**src/rtl/mul_accumulate_stage_if.sv**
```systemverilog
// Valid/ready bundle between the array multiplier, the accumulate stage and
// the result consumer. The stage itself uses the slave modport.
interface mul_accumulate_stage_if #(
    parameter int N     = 4,
    parameter int ACC_W = 12
);
    logic             start;
    logic [2*N-1:0]   prod_in;
    logic             prod_valid;
    logic             prod_ready;
    logic [ACC_W-1:0] acc_out;
    logic             acc_valid;
    logic             acc_ready;
    logic             ovf;
    logic             busy;

    modport master (
        output start, prod_in, prod_valid, acc_ready,
        input  prod_ready, acc_out, acc_valid, ovf, busy
    );

    modport slave (
        input  start, prod_in, prod_valid, acc_ready,
        output prod_ready, acc_out, acc_valid, ovf, busy
    );
endinterface

```
**src/rtl/mul_accumulate_stage.sv**
```systemverilog
// Accumulates LEN unsigned products into an ACC_W-bit sum and offers the
// result on a valid/ready port, with saturating or wrapping overflow.
module mul_accumulate_stage #(
    parameter int N     = 4,
    parameter int ACC_W = 12,
    parameter int LEN   = 8,
    parameter int SAT   = 1
) (
    input  logic                  clk,
    input  logic                  rst_n,
    mul_accumulate_stage_if.slave bus
);
    localparam int PROD_W = 2 * N;
    localparam int CNT_W  = $clog2(LEN + 1);

    typedef enum logic [1:0] {IDLE, ACCUM, DONE} state_t;

    state_t             state_q, state_d;
    logic [ACC_W-1:0]   acc_q, acc_d;
    logic [CNT_W-1:0]   cnt_q, cnt_d;
    logic               ovf_q, ovf_d;
    logic [PROD_W-1:0]  prod;
    logic [ACC_W:0]     sum;
    logic               prod_xfer;
    logic               res_xfer;

    assign prod = bus.prod_in;

    always_ff @(posedge clk or negedge rst_n) begin
        if (!rst_n) begin
            state_q <= IDLE;
            acc_q   <= '0;
            cnt_q   <= '0;
            ovf_q   <= 1'b0;
        end else begin
            state_q <= state_d;
            acc_q   <= acc_d;
            cnt_q   <= cnt_d;
            ovf_q   <= ovf_d;
        end
    end

    // The extra sum bit is the carry-out that marks an overflow on this add.
    always_comb begin
        state_d   = state_q;
        acc_d     = acc_q;
        cnt_d     = cnt_q;
        ovf_d     = ovf_q;
        sum       = {1'b0, acc_q} + (ACC_W + 1)'(prod);
        prod_xfer = bus.prod_valid && (state_q == ACCUM);
        res_xfer  = bus.acc_ready && (state_q == DONE);

        unique case (state_q)
            IDLE: begin
                if (bus.start) begin
                    state_d = ACCUM;
                    acc_d   = '0;
                    cnt_d   = '0;
                    ovf_d   = 1'b0;
                end
            end
            ACCUM: begin
                if (prod_xfer) begin
                    if (sum[ACC_W]) begin
                        ovf_d = 1'b1;
                        acc_d = (SAT != 0) ? '1 : sum[ACC_W-1:0];
                    end else begin
                        acc_d = sum[ACC_W-1:0];
                    end
                    if (cnt_q == CNT_W'(LEN - 1)) begin
                        state_d = DONE;
                    end else begin
                        cnt_d = cnt_q + CNT_W'(1);
                    end
                end
            end
            DONE: begin
                // A start coinciding with the result handoff chains the next run.
                if (res_xfer) begin
                    if (bus.start) begin
                        state_d = ACCUM;
                        acc_d   = '0;
                        cnt_d   = '0;
                        ovf_d   = 1'b0;
                    end else begin
                        state_d = IDLE;
                    end
                end
            end
            default: state_d = IDLE;
        endcase
    end

    assign bus.prod_ready = (state_q == ACCUM);
    assign bus.acc_valid  = (state_q == DONE);
    assign bus.busy       = (state_q != IDLE);
    assign bus.acc_out    = acc_q;
    assign bus.ovf        = ovf_q;
endmodule

```
**src/flat_wrapper.sv**
```systemverilog
// flat-port wrapper written by rule: the top's interface ports become plain ports
module mul_accumulate_stage_flat 
#(
    parameter int N     = 4,
    parameter int ACC_W = 12,
    parameter int LEN   = 8,
    parameter int SAT   = 1
)
  (clk, rst_n, bus_start, bus_prod_in, bus_prod_valid, bus_acc_ready, bus_prod_ready, bus_acc_out, bus_acc_valid, bus_ovf, bus_busy);
  mul_accumulate_stage_if #(.N(N), .ACC_W(ACC_W)) bus_i ();
  input  logic clk;
  input  logic rst_n;
  input wire logic [$bits(bus_i.start)-1:0] bus_start;
  input wire logic [$bits(bus_i.prod_in)-1:0] bus_prod_in;
  input wire logic [$bits(bus_i.prod_valid)-1:0] bus_prod_valid;
  input wire logic [$bits(bus_i.acc_ready)-1:0] bus_acc_ready;
  output wire logic [$bits(bus_i.prod_ready)-1:0] bus_prod_ready;
  output wire logic [$bits(bus_i.acc_out)-1:0] bus_acc_out;
  output wire logic [$bits(bus_i.acc_valid)-1:0] bus_acc_valid;
  output wire logic [$bits(bus_i.ovf)-1:0] bus_ovf;
  output wire logic [$bits(bus_i.busy)-1:0] bus_busy;
  assign bus_i.start = bus_start;
  assign bus_i.prod_in = bus_prod_in;
  assign bus_i.prod_valid = bus_prod_valid;
  assign bus_i.acc_ready = bus_acc_ready;
  assign bus_prod_ready = bus_i.prod_ready;
  assign bus_acc_out = bus_i.acc_out;
  assign bus_acc_valid = bus_i.acc_valid;
  assign bus_ovf = bus_i.ovf;
  assign bus_busy = bus_i.busy;
  mul_accumulate_stage #(.N(N), .ACC_W(ACC_W), .LEN(LEN), .SAT(SAT)) u_core (.clk(clk), .rst_n(rst_n), .bus(bus_i));
endmodule
```
**config.mk**
```make
export PLATFORM = ihp-sg13g2
export DESIGN_NAME = mul_accumulate_stage_flat
export DESIGN_NICKNAME = d
export VERILOG_FILES = /design/src/rtl/mul_accumulate_stage_if.sv /design/src/rtl/mul_accumulate_stage.sv /design/src/flat_wrapper.sv
export SDC_FILE = /design/constraint.sdc
export NUM_CORES = 1
export LEC_CHECK = 0
export ABC_AREA = 1
export BUFFER_PORTS_ARGS = -buffer_cell sg13g2_buf_2
export CAP_MARGIN = 0
export CORE_MARGIN = 20
export CORE_UTILIZATION = 35
export CTS_CLUSTER_SIZE = 8
export DETAILED_ROUTE_END_ITERATION = 10
export PLACE_DENSITY = 0.57
export SLEW_MARGIN = 10
export SYNTH_ARGS = -nofsm -noshare
export SYNTH_HDL_FRONTEND = slang
export SYNTH_SLANG_ARGS = --single-unit
export TNS_END_PERCENT = 1
```
**constraint.sdc**
```tcl
create_clock -name clk -period 1.5 [get_ports clk]
set_input_delay 0.3 -clock clk [delete_from_list [all_inputs] [get_ports clk]]
set_output_delay 0.3 -clock clk [all_outputs]
set_load 0.01 [all_outputs]
```
# ---- After elaboration in Yosys (flattened, before gate mapping)
# Cells that the tools add are included.
dict set report totals {
  wordCells 45
  reg_bits 19
  output_inout_bits 16
  in_bits 13
}
dict set report op_classes {
  n_reduce_logical 9
  add_sub_neg 2
  muxes 21
  eq_ne 9
}
# op count
set ops {}
lappend ops {{2-to-1 mux 12 bit} 4}
lappend ops {{case mux 12 bit (3 select lines)} 1}
lappend ops {{2-to-1 mux 4 bit} 4}
lappend ops {{adder 12 x 8 -> 13 bit} 1}
lappend ops {{case mux 4 bit (3 select lines)} 1}
lappend ops {{AND reduction 4 bit} 3}
lappend ops {{2-to-1 mux 2 bit} 4}
lappend ops {{!= test 2 x 1 -> 1 bit (second input constant)} 4}
lappend ops {{case mux 2 bit (3 select lines)} 1}
lappend ops {{2-to-1 mux 1 bit} 5}
lappend ops {{adder 4 x 1 -> 4 bit (second input constant)} 1}
lappend ops {{equality test 4 x 3 -> 1 bit (second input constant)} 1}
lappend ops {{!= test 2 bit (second input constant)} 2}
lappend ops {{case mux 1 bit (3 select lines)} 1}
lappend ops {{AND reduction 3 bit} 1}
lappend ops {{nonzero test 3 bit} 1}
lappend ops {{equality test 2 x 1 -> 1 bit (second input constant)} 1}
lappend ops {{equality test 2 bit (second input constant)} 1}
lappend ops {{logical AND 1 bit} 2}
lappend ops {{logical NOT 2 bit} 1}
lappend ops {{nonzero test 2 bit} 1}

# ---- Logic depth before layout (Yosys ltp)
# Gate-level depths: netlist of run 1.
dict set report depth {
  word_depth 4
  depth_mapped 15
}

# ---- Worst setup path after synthesis of run 1
# OpenSTA, ideal clock, no wires.
dict set report synth_path {
  path_kind {input port to flip-flop}
  from {input bus_prod_in[0]}
  to {register u_core.acc_q[7] (netlist: u_core.bus.acc_out[7])}
  t_required_ns 1.380
  path_buffers 0
  path_stages 14
  setup_time_ns 0.120
  setup_slack_ns 0.032
  t_arrival_ns 1.348
  cell_sequence {nand2_2 o21ai_1 nand2_1 nand2_2 nand2_2 nand2_2 nand3_1 nand2_2 nand2_2 nand2_2 nand3_1 nor3_2 nand2_2 nand2_1}
}
dict set report synth_via {
  elab_chain_cells 4
}
# element line_no
set synth_lines {}
lappend synth_lines {{start: declaration} flat_wrapper.sv:14} ;# input wire logic [$bits(bus_i.prod_in)-1:0] bus_prod_in;
lappend synth_lines {{adder 12 x 8 -> 13 bit} mul_accumulate_stage.sv:49} ;# sum = {1'b0, acc_q} + (ACC_W + 1)'(prod);
lappend synth_lines {{2-to-1 mux 12 bit} mul_accumulate_stage.sv:64} ;# if (sum[ACC_W]) begin
lappend synth_lines {{2-to-1 mux 12 bit} mul_accumulate_stage.sv:63} ;# if (prod_xfer) begin
lappend synth_lines {{case mux 12 bit (3 select lines)} mul_accumulate_stage.sv:53} ;# unique case (state_q)
lappend synth_lines {{end signal: assignment} mul_accumulate_stage.sv:32} ;# acc_q <= '0;
lappend synth_lines {{end signal: assignment} mul_accumulate_stage.sv:37} ;# acc_q <= acc_d;
lappend synth_lines {{end: declaration} mul_accumulate_stage.sv:19} ;# logic [ACC_W-1:0] acc_q, acc_d;
# Every way passes these cells. The select of a mux whose other input is x is not followed.
# A chain may end at the register's enable or synchronous reset.

# ---- Worst setup path after layout of run 1
dict set report layout_path {
  from {register u_core.acc_q[0] (netlist: u_core.bus.acc_out[0])}
  to {register u_core.acc_q[5] (netlist: u_core.bus.acc_out[5])}
}
dict set report layout_via {
  elab_chain_cells 4
}
# element line_no
set layout_lines {}
lappend layout_lines {{adder 12 x 8 -> 13 bit} mul_accumulate_stage.sv:49}
lappend layout_lines {{2-to-1 mux 12 bit} mul_accumulate_stage.sv:64}
lappend layout_lines {{2-to-1 mux 12 bit} mul_accumulate_stage.sv:63}
lappend layout_lines {{case mux 12 bit (3 select lines)} mul_accumulate_stage.sv:53}
# Every way passes these cells. The select of a mux whose other input is x is not followed.

==> run_results.csv, run 1 <==
group,metric,value,unit
die,rows,19,
global_routing,grt_util_all_layers,0.04252,
global_routing,grt_max_degree,9,
yosys,synth_seq_cells,19,
layout,syn2layout_area_growth,24.02,%
layout,fill_cells,355,
detailed_routing,drt-total-wl,4078,um
detailed_routing,drc,0,
timing,timing.final.crit_share,0.9259,
layout,register_area,936.2,um^2
timing,holdWs,270.6,ps
power,finalPower,1.917,mW
min_path,min_from,"u_core.cnt_q[3]$_DFFE_PN0P_",
place,io_buffers,28,
layout,drive_gt1_frac,0.2535,
clock_network,clkTransAtPathRegs,40,ps
die,core,0.005516,mm^2
worst_setup_path,worstPathArrival,1460,ps
clock_network,clock_latency,190,ps
clock_network,cts_inserted_buffers,5,
die,tap_cells,0,
die,fp.dieArea,0.01376,mm^2
yosys,yosysSeqAreaShare,0.4450,
layout,fin_nets,227,
worst_setup_path,crit_chain,"nand2_2 > o21ai_1 > nand2_1 > nand2_2 > nand2_2 > nand2_2 > nand3_1 > nand2_2 > nand2_2 > nand2_2 > nand3_1 > nor3_2 > nand2_2 > buf_4 > nand2_1",
worst_setup_path,criticalPathCategory,"reg -> reg",
timing,rsz0062_at_grt,"yes",
timing,slew_headroom,0.9238,
power,peakVddDrop,9.423,mV
yosys,synth.area.top_cells,"dfrbpq_1 (44%), nand2_1 (11%), inv_1 (7.0%)",
timing,hold_viol_final,0,
timing,worstMarginPinSlew,191.1,ps
min_path,hold_class,"reg -> reg",
timing,setup_viol,0,
timing,drv_slew,0,
detailed_routing,metal3WireLength,1730,um
worst_setup_path,path_buf_inv,1,
clock_network,cts.sinks,19,
timing,max_freq,720.0,MHz
yosys,yosysMostFrequentCell,"nand2_1",
detailed_routing,dr.pass1.iters,4,
worst_setup_path,worst_path_dominant_cell_family,"simple AND/OR/NAND/NOR gates",
worst_setup_path,worstReg2RegStart,"u_core.bus.acc_out[0]$_DFFE_PN0P_",
worst_setup_path,slowest_delay,210,ps
worst_setup_path,r2r_slack,110,ps
yosys,yosys-top-cells-count,"nand2_1 (33), inv_1 (27), dfrbpq_1 (19), nor2_1 (19), a21oi_1 (11)",
clock_network,clk_path_buf_depth,2,
clock_network,holdBufCountCts,0,
yosys,yosysUniqueCellTypes,20,
global_routing,grt_antenna_before_repair,0,
clock_network,cts_root_buffer,"buf_4",
detailed_routing,routed-wl-metal4,20,um
place,place_congestion,0.4839,
yosys,synth.largest_area_cell,"dfrbpq_1",
die,die_h,117.3,um
global_routing,grt_pass1_vias,1144,
timing,fin_setup_tns,0,ps
yosys,syn_avg_cell_area,13.16,um^2
timing,drv_fanout,0,
worst_setup_path,cp_data_required_time,1570,ps
job,cap_violations,0,
worst_setup_path,cpMostUsedCell,"nand2_2",
detailed_routing,postRouteAntennaNets,0,
yosys,syn_inst,159,
die,initial_core_util,0.3793,
yosys,yosysTopAreaCellShare,0.4450,
power,power_density,738.7,mW/mm^2
timing,skew,5.563,ps
layout,diodes,0,
outcome,status,"finished, final reports clean",
global_routing,grt_pass1_wl,6523,um
yosys,synth_warnings,1,
worst_setup_path,start_kind,"flop",
layout,multi_input_area,0.001016,mm^2
worst_setup_path,crit_fanout,6,
detailed_routing,wl_per_cell,19.15,um
worst_setup_path,end_kind,"flop",
clock_network,cts_max_level,2,
detailed_routing,metal2_length,2327,um
detailed_routing,viasPerCell,5.178,
worst_setup_path,cp_slowest_cell,"dfrbpq_2",
clock_network,cts_tree,"built",
worst_setup_path,startpoint,"u_core.bus.acc_out[0]$_DFFE_PN0P_",
global_routing,grt-ovfl-total,0,
power,leakagePower,191.6,nW
detailed_routing,drtIter0Drc,31,
yosys,synthesis.area,0.002092,mm^2
timing,period_minus_slack,1389,ps
die,io-pin-count,29,
yosys,synthesis.nets,172,
die,die_x,117.3,um
detailed_routing,via_count,1103,
yosys,ys.flop_type,"dfrbpq_1",
place,hpwl,3300,um
==> routing by layer <==
layer	part of all wire	track usage
Metal2	0.57	0.1075
Metal3	0.42	0.06753
Metal4	0.0049	0
Metal5	0	0
==> kinds of logic after synthesis <==
family,Yosys count,synth area share
flops,19,0.4450
buf+inv,28,0.07460
compound gates,28,0.1317
simple gates,78,0.3071
xor+xnor,6,0.04164
==> area by class of cell <==
cell class	instances	area share
Inverter	27	0.05664
Clock inverter	1	0.002098
Multi-Input combinational cell	112	0.3916
Clock buffer	5	0.02797
Sequential cell	19	0.3608
Timing Repair Buffer	49	0.1608
==> per-stage QoR <==
stage | std cells | area [um^2] | worst slack (ps) | util
3_3_place_gp | 204 | 2469 | -17.37 | 0.4477
6_report | 213 | 2595 | 111.1 | 0.4704
4_1_cts | 210 | 2547 | 43.97 | 0.4618
3_5_place_dp | 204 | 2469 | -47.90 | 0.4477
2_1_floorplan | 159 | 2092 | 31.69 | -
5_1_grt | 213 | 2595 | -46.41 | 0.4704
==> worst paths after layout <==
| kind | end | cells past startpoint |
|---|---|---|
| worst max-delay path | u_core.bus.acc_out[5]$_DFFE_PN0P_ | 15 |
| worst min-delay path | u_core.cnt_q[3]$_DFFE_PN0P_ | 2 |
| worst max register to register | u_core.bus.acc_out[5]$_DFFE_PN0P_ | 15 |
| worst min register to register | u_core.cnt_q[3]$_DFFE_PN0P_ | 2 |
| max in group asynchronous | u_core.bus.acc_out[11]$_DFFE_PN0P_ | 2 |
| min in group asynchronous | u_core.state_q[0]$_DFFE_PN0P_ | 1 |
==> worst reg2reg max path: stages (launching register included) <==
cell	delay (ps)
dfrbpq_2	210
nand2_2	50
o21ai_1	110
nand2_1	80
nand2_2	50
nand2_2	50
nand2_2	40
nand3_1	100
nand2_2	50
nand2_2	60
nand2_2	40
nand3_1	100
nor3_2	130
nand2_2	70
buf_4	100
nand2_1	30
==> power by group <==
part           internal [mW]  switching (mW)
clock network          0.124           0.115
logic                  0.305           0.385
registers              0.906          0.0805
total                   1.34           0.581
==> flip-flops by register name, indices dropped and copies added, names as in the netlist <==
| signal | flops |
|---|---|
| u_core.bus.acc_out | 12 |
| u_core.bus.ovf | 1 |
| u_core.cnt_q | 4 |
| u_core.state_q | 2 |
==> layout by cell type (no fill, tap or decap), types with 4 or more instances in the layout <==
cell type and n:
a22oi_1 8, buf_2 30, o21ai_1 7, dfrbpq_1 16
nor3_1 4, inv_1 28, nand3_1 6, nor2_1 17
xor2_1 5, a21oi_1 11, buf_4 6, nand2_2 9
nand2_1 32, buf_1 18
==> what timing repair did <==
item                                    in CTS  in global routing
endpoints found under the setup margin       0                 12
setup buffers                                0                  3
gates resized for setup                      0                  7
No activity file was read; power rests on OpenSTA's default activity.
==> run 2, diff against run 1 <==
Settings changed: CORE_UTILIZATION 35 to 49, PLACE_DENSITY 0.57 to 0.76.
==> run 2 against run 1 <==
Core utilization increased by 19 points. Sequential power decreased by 0.4%. Critical endpoint is now u_core.bus.acc_out[2]$_DFFE_PN0P_. Flip-flop and latch count is the same. Global-route usage increased by 1.1 points. Highest routed layer unchanged. Sequential share of layout area rose by 0.13 points. Worst hold slack improved by 5.7 ps. Largest cell class unchanged. Combinational power increased by 4.3%.
==> run_results.csv, run 2 (same netlist as run 1, synthesis figures left out) <==
group,metric,value,unit
detailed_routing,metal2_length,2193,um
detailed_routing,metal3WireLength,1889,um
power,leakagePower,93.38,nW
timing,slew_headroom,0.9105,
timing,worstMarginPinSlew,224.5,ps
global_routing,grt_antenna_before_repair,0,
clock_network,cts_max_level,2,
layout,drive_gt1_frac,0.2419,
worst_setup_path,start_kind,"flop",
timing,rsz0062_at_grt,"yes",
detailed_routing,drtIter0Drc,54,
clock_network,clock_latency,190,ps
detailed_routing,dr.pass1.iters,4,
min_path,min_from,"u_core.cnt_q[3]$_DFFE_PN0P_",
global_routing,grt_max_degree,9,
timing,drv_fanout,0,
worst_setup_path,crit_fanout,8,
power,finalPower,1.877,mW
detailed_routing,drt-total-wl,4178,um
layout,register_area,934.4,um^2
worst_setup_path,worstReg2RegStart,"u_core.bus.acc_out[0]$_DFFE_PN0P_",
place,hpwl,3316,um
detailed_routing,drc,0,
power,power_density,727.7,mW/mm^2
detailed_routing,viasPerCell,5.367,
clock_network,clkTransAtPathRegs,60,ps
timing,timing.final.crit_share,0.9519,
job,cap_violations,0,
global_routing,grt_pass1_wl,6530,um
place,place_area,0.002475,mm^2
layout,multi_input_area,0.001025,mm^2
clock_network,cts_tree,"built",
min_path,hold_class,"reg -> reg",
place,io_buffers,28,
worst_setup_path,criticalPathCategory,"reg -> reg",
place,pre_cts_slack,-65.69,ps
timing,holdWs,276.3,ps
layout,fill_cells,223,
global_routing,grt_util_all_layers,0.05341,
detailed_routing,postRouteAntennaNets,0,
clock_network,clk_path_buf_depth,2,
timing,hold_viol_final,0,
worst_setup_path,slowest_delay,210,ps
worst_setup_path,startpoint,"u_core.bus.acc_out[0]$_DFFE_PN0P_",
timing,max_freq,700.4,MHz
clock_network,cts_root_buffer,"buf_2",
detailed_routing,highest_layer,"Metal4",
layout,fin_area,0.002580,mm^2
die,die_h,105.3,um
worst_setup_path,end_kind,"flop",
worst_setup_path,worstPathArrival,1500,ps
layout,syn2layout_area_growth,23.33,%
place,place_congestion,0.4938,
place,place_inst,205,
timing,fin_setup_tns,0,ps
layout,largest_reg_flops,12,
detailed_routing,wl_per_cell,19.43,um
layout,mostFrequentLayoutCells,"buf_2 (34), nand2_1 (32), inv_1 (28), buf_1 (22), nor2_1 (18)",
die,fp.dieArea,0.01110,mm^2
layout,final_util,0.6583,
worst_setup_path,cpMostUsedCell,"nand2_2",
outcome,status,"finished, final reports clean",
power,peakVddDrop,4.307,mV
layout,diodes,0,
worst_setup_path,cp_slowest_cell,"dfrbpq_2",
die,io-pin-count,29,
layout,fin_cells,215,
worst_setup_path,crit_chain,"nand2_2 > o21ai_1 > nand2_1 > nand2_2 > nand2_2 > nand2_2 > nand3_1 > nand2_2 > nand2_2 > nand2_2 > nand3_1 > nor3_2 > nand2_2 > nand2_1",
worst_setup_path,cp_data_required_time,1570,ps
timing,setup_ws,72.18,ps
timing,setup_viol,0,
timing,period_minus_slack,1428,ps
global_routing,grt_pass1_vias,1163,
die,rows,16,
global_routing,grt-ovfl-total,0,
detailed_routing,routed-wl-metal4,94,um
detailed_routing,via_count,1154,
die,initial_core_util,0.5338,
timing,skew,3.719,ps
timing,drv_slew,0,
die,tap_cells,0,
layout,layout_commonest_cell,"buf_2",
clock_network,cts.sinks,19,
die,core,0.003919,mm^2
die,die_x,105.3,um
clock_network,cts_inserted_buffers,5,
clock_network,holdBufCountCts,0,
layout,fin_nets,229,
[run 2: changes by cell type in the layout (fill, tap and decap cells not counted), sizes merged]
cell  delta
buf      +2
[run 2: worst paths after layout]
| path | endpoint | slack [ps] | cells past startpoint |
|---|---|---|---|
| setup reg to reg | u_core.bus.acc_out[2]$_DFFE_PN0P_ | 70 | 14 |
| setup / recovery | u_core.bus.acc_out[2]$_DFFE_PN0P_ | 70 | 14 |
| min in group asynchronous | u_core.bus.ovf$_DFFE_PN0P_ | 350 | 1 |
| hold reg to reg | u_core.cnt_q[3]$_DFFE_PN0P_ | 280 | 2 |
| hold / removal | u_core.cnt_q[3]$_DFFE_PN0P_ | 280 | 2 |
| max in group asynchronous | u_core.bus.acc_out[3]$_DFFE_PN0P_ | 850 | 2 |
[run 2: power by group]
part	internal (mW)	switching, mW
combinational	0.312	0.410
clock	0.0681	0.105
sequential	0.901	0.0815
[run 2: worst max-delay path, delay by kind of cell (launching register included)]
family	cells	cell delay, ps
compound gates	1	110
simple gates	13	1010
flops	1	210
[run 2: final cells by class]
class,instances,share of cell area
repair buffers,51,0.1639
multi-input cells,112,0.3973
flip-flops and latches,19,0.3622
inverters,27,0.05696
clock buffers,5,0.01758
clock inverters,1,0.002110
[run 2: repair_timing]
| action | 4_1_cts | 5_1_grt |
|---|---|---|
| resized for setup | 0 | 7 |
| setup buffers | 0 | 4 |
| setup endpoints to repair | 0 | 13 |
[run 2: metal layers]
layer	track usage	up-vias
Metal5	0	-
Metal4	0	0
Metal3	0.08931	16
Metal2	0.1294	505
Metal1	-	633
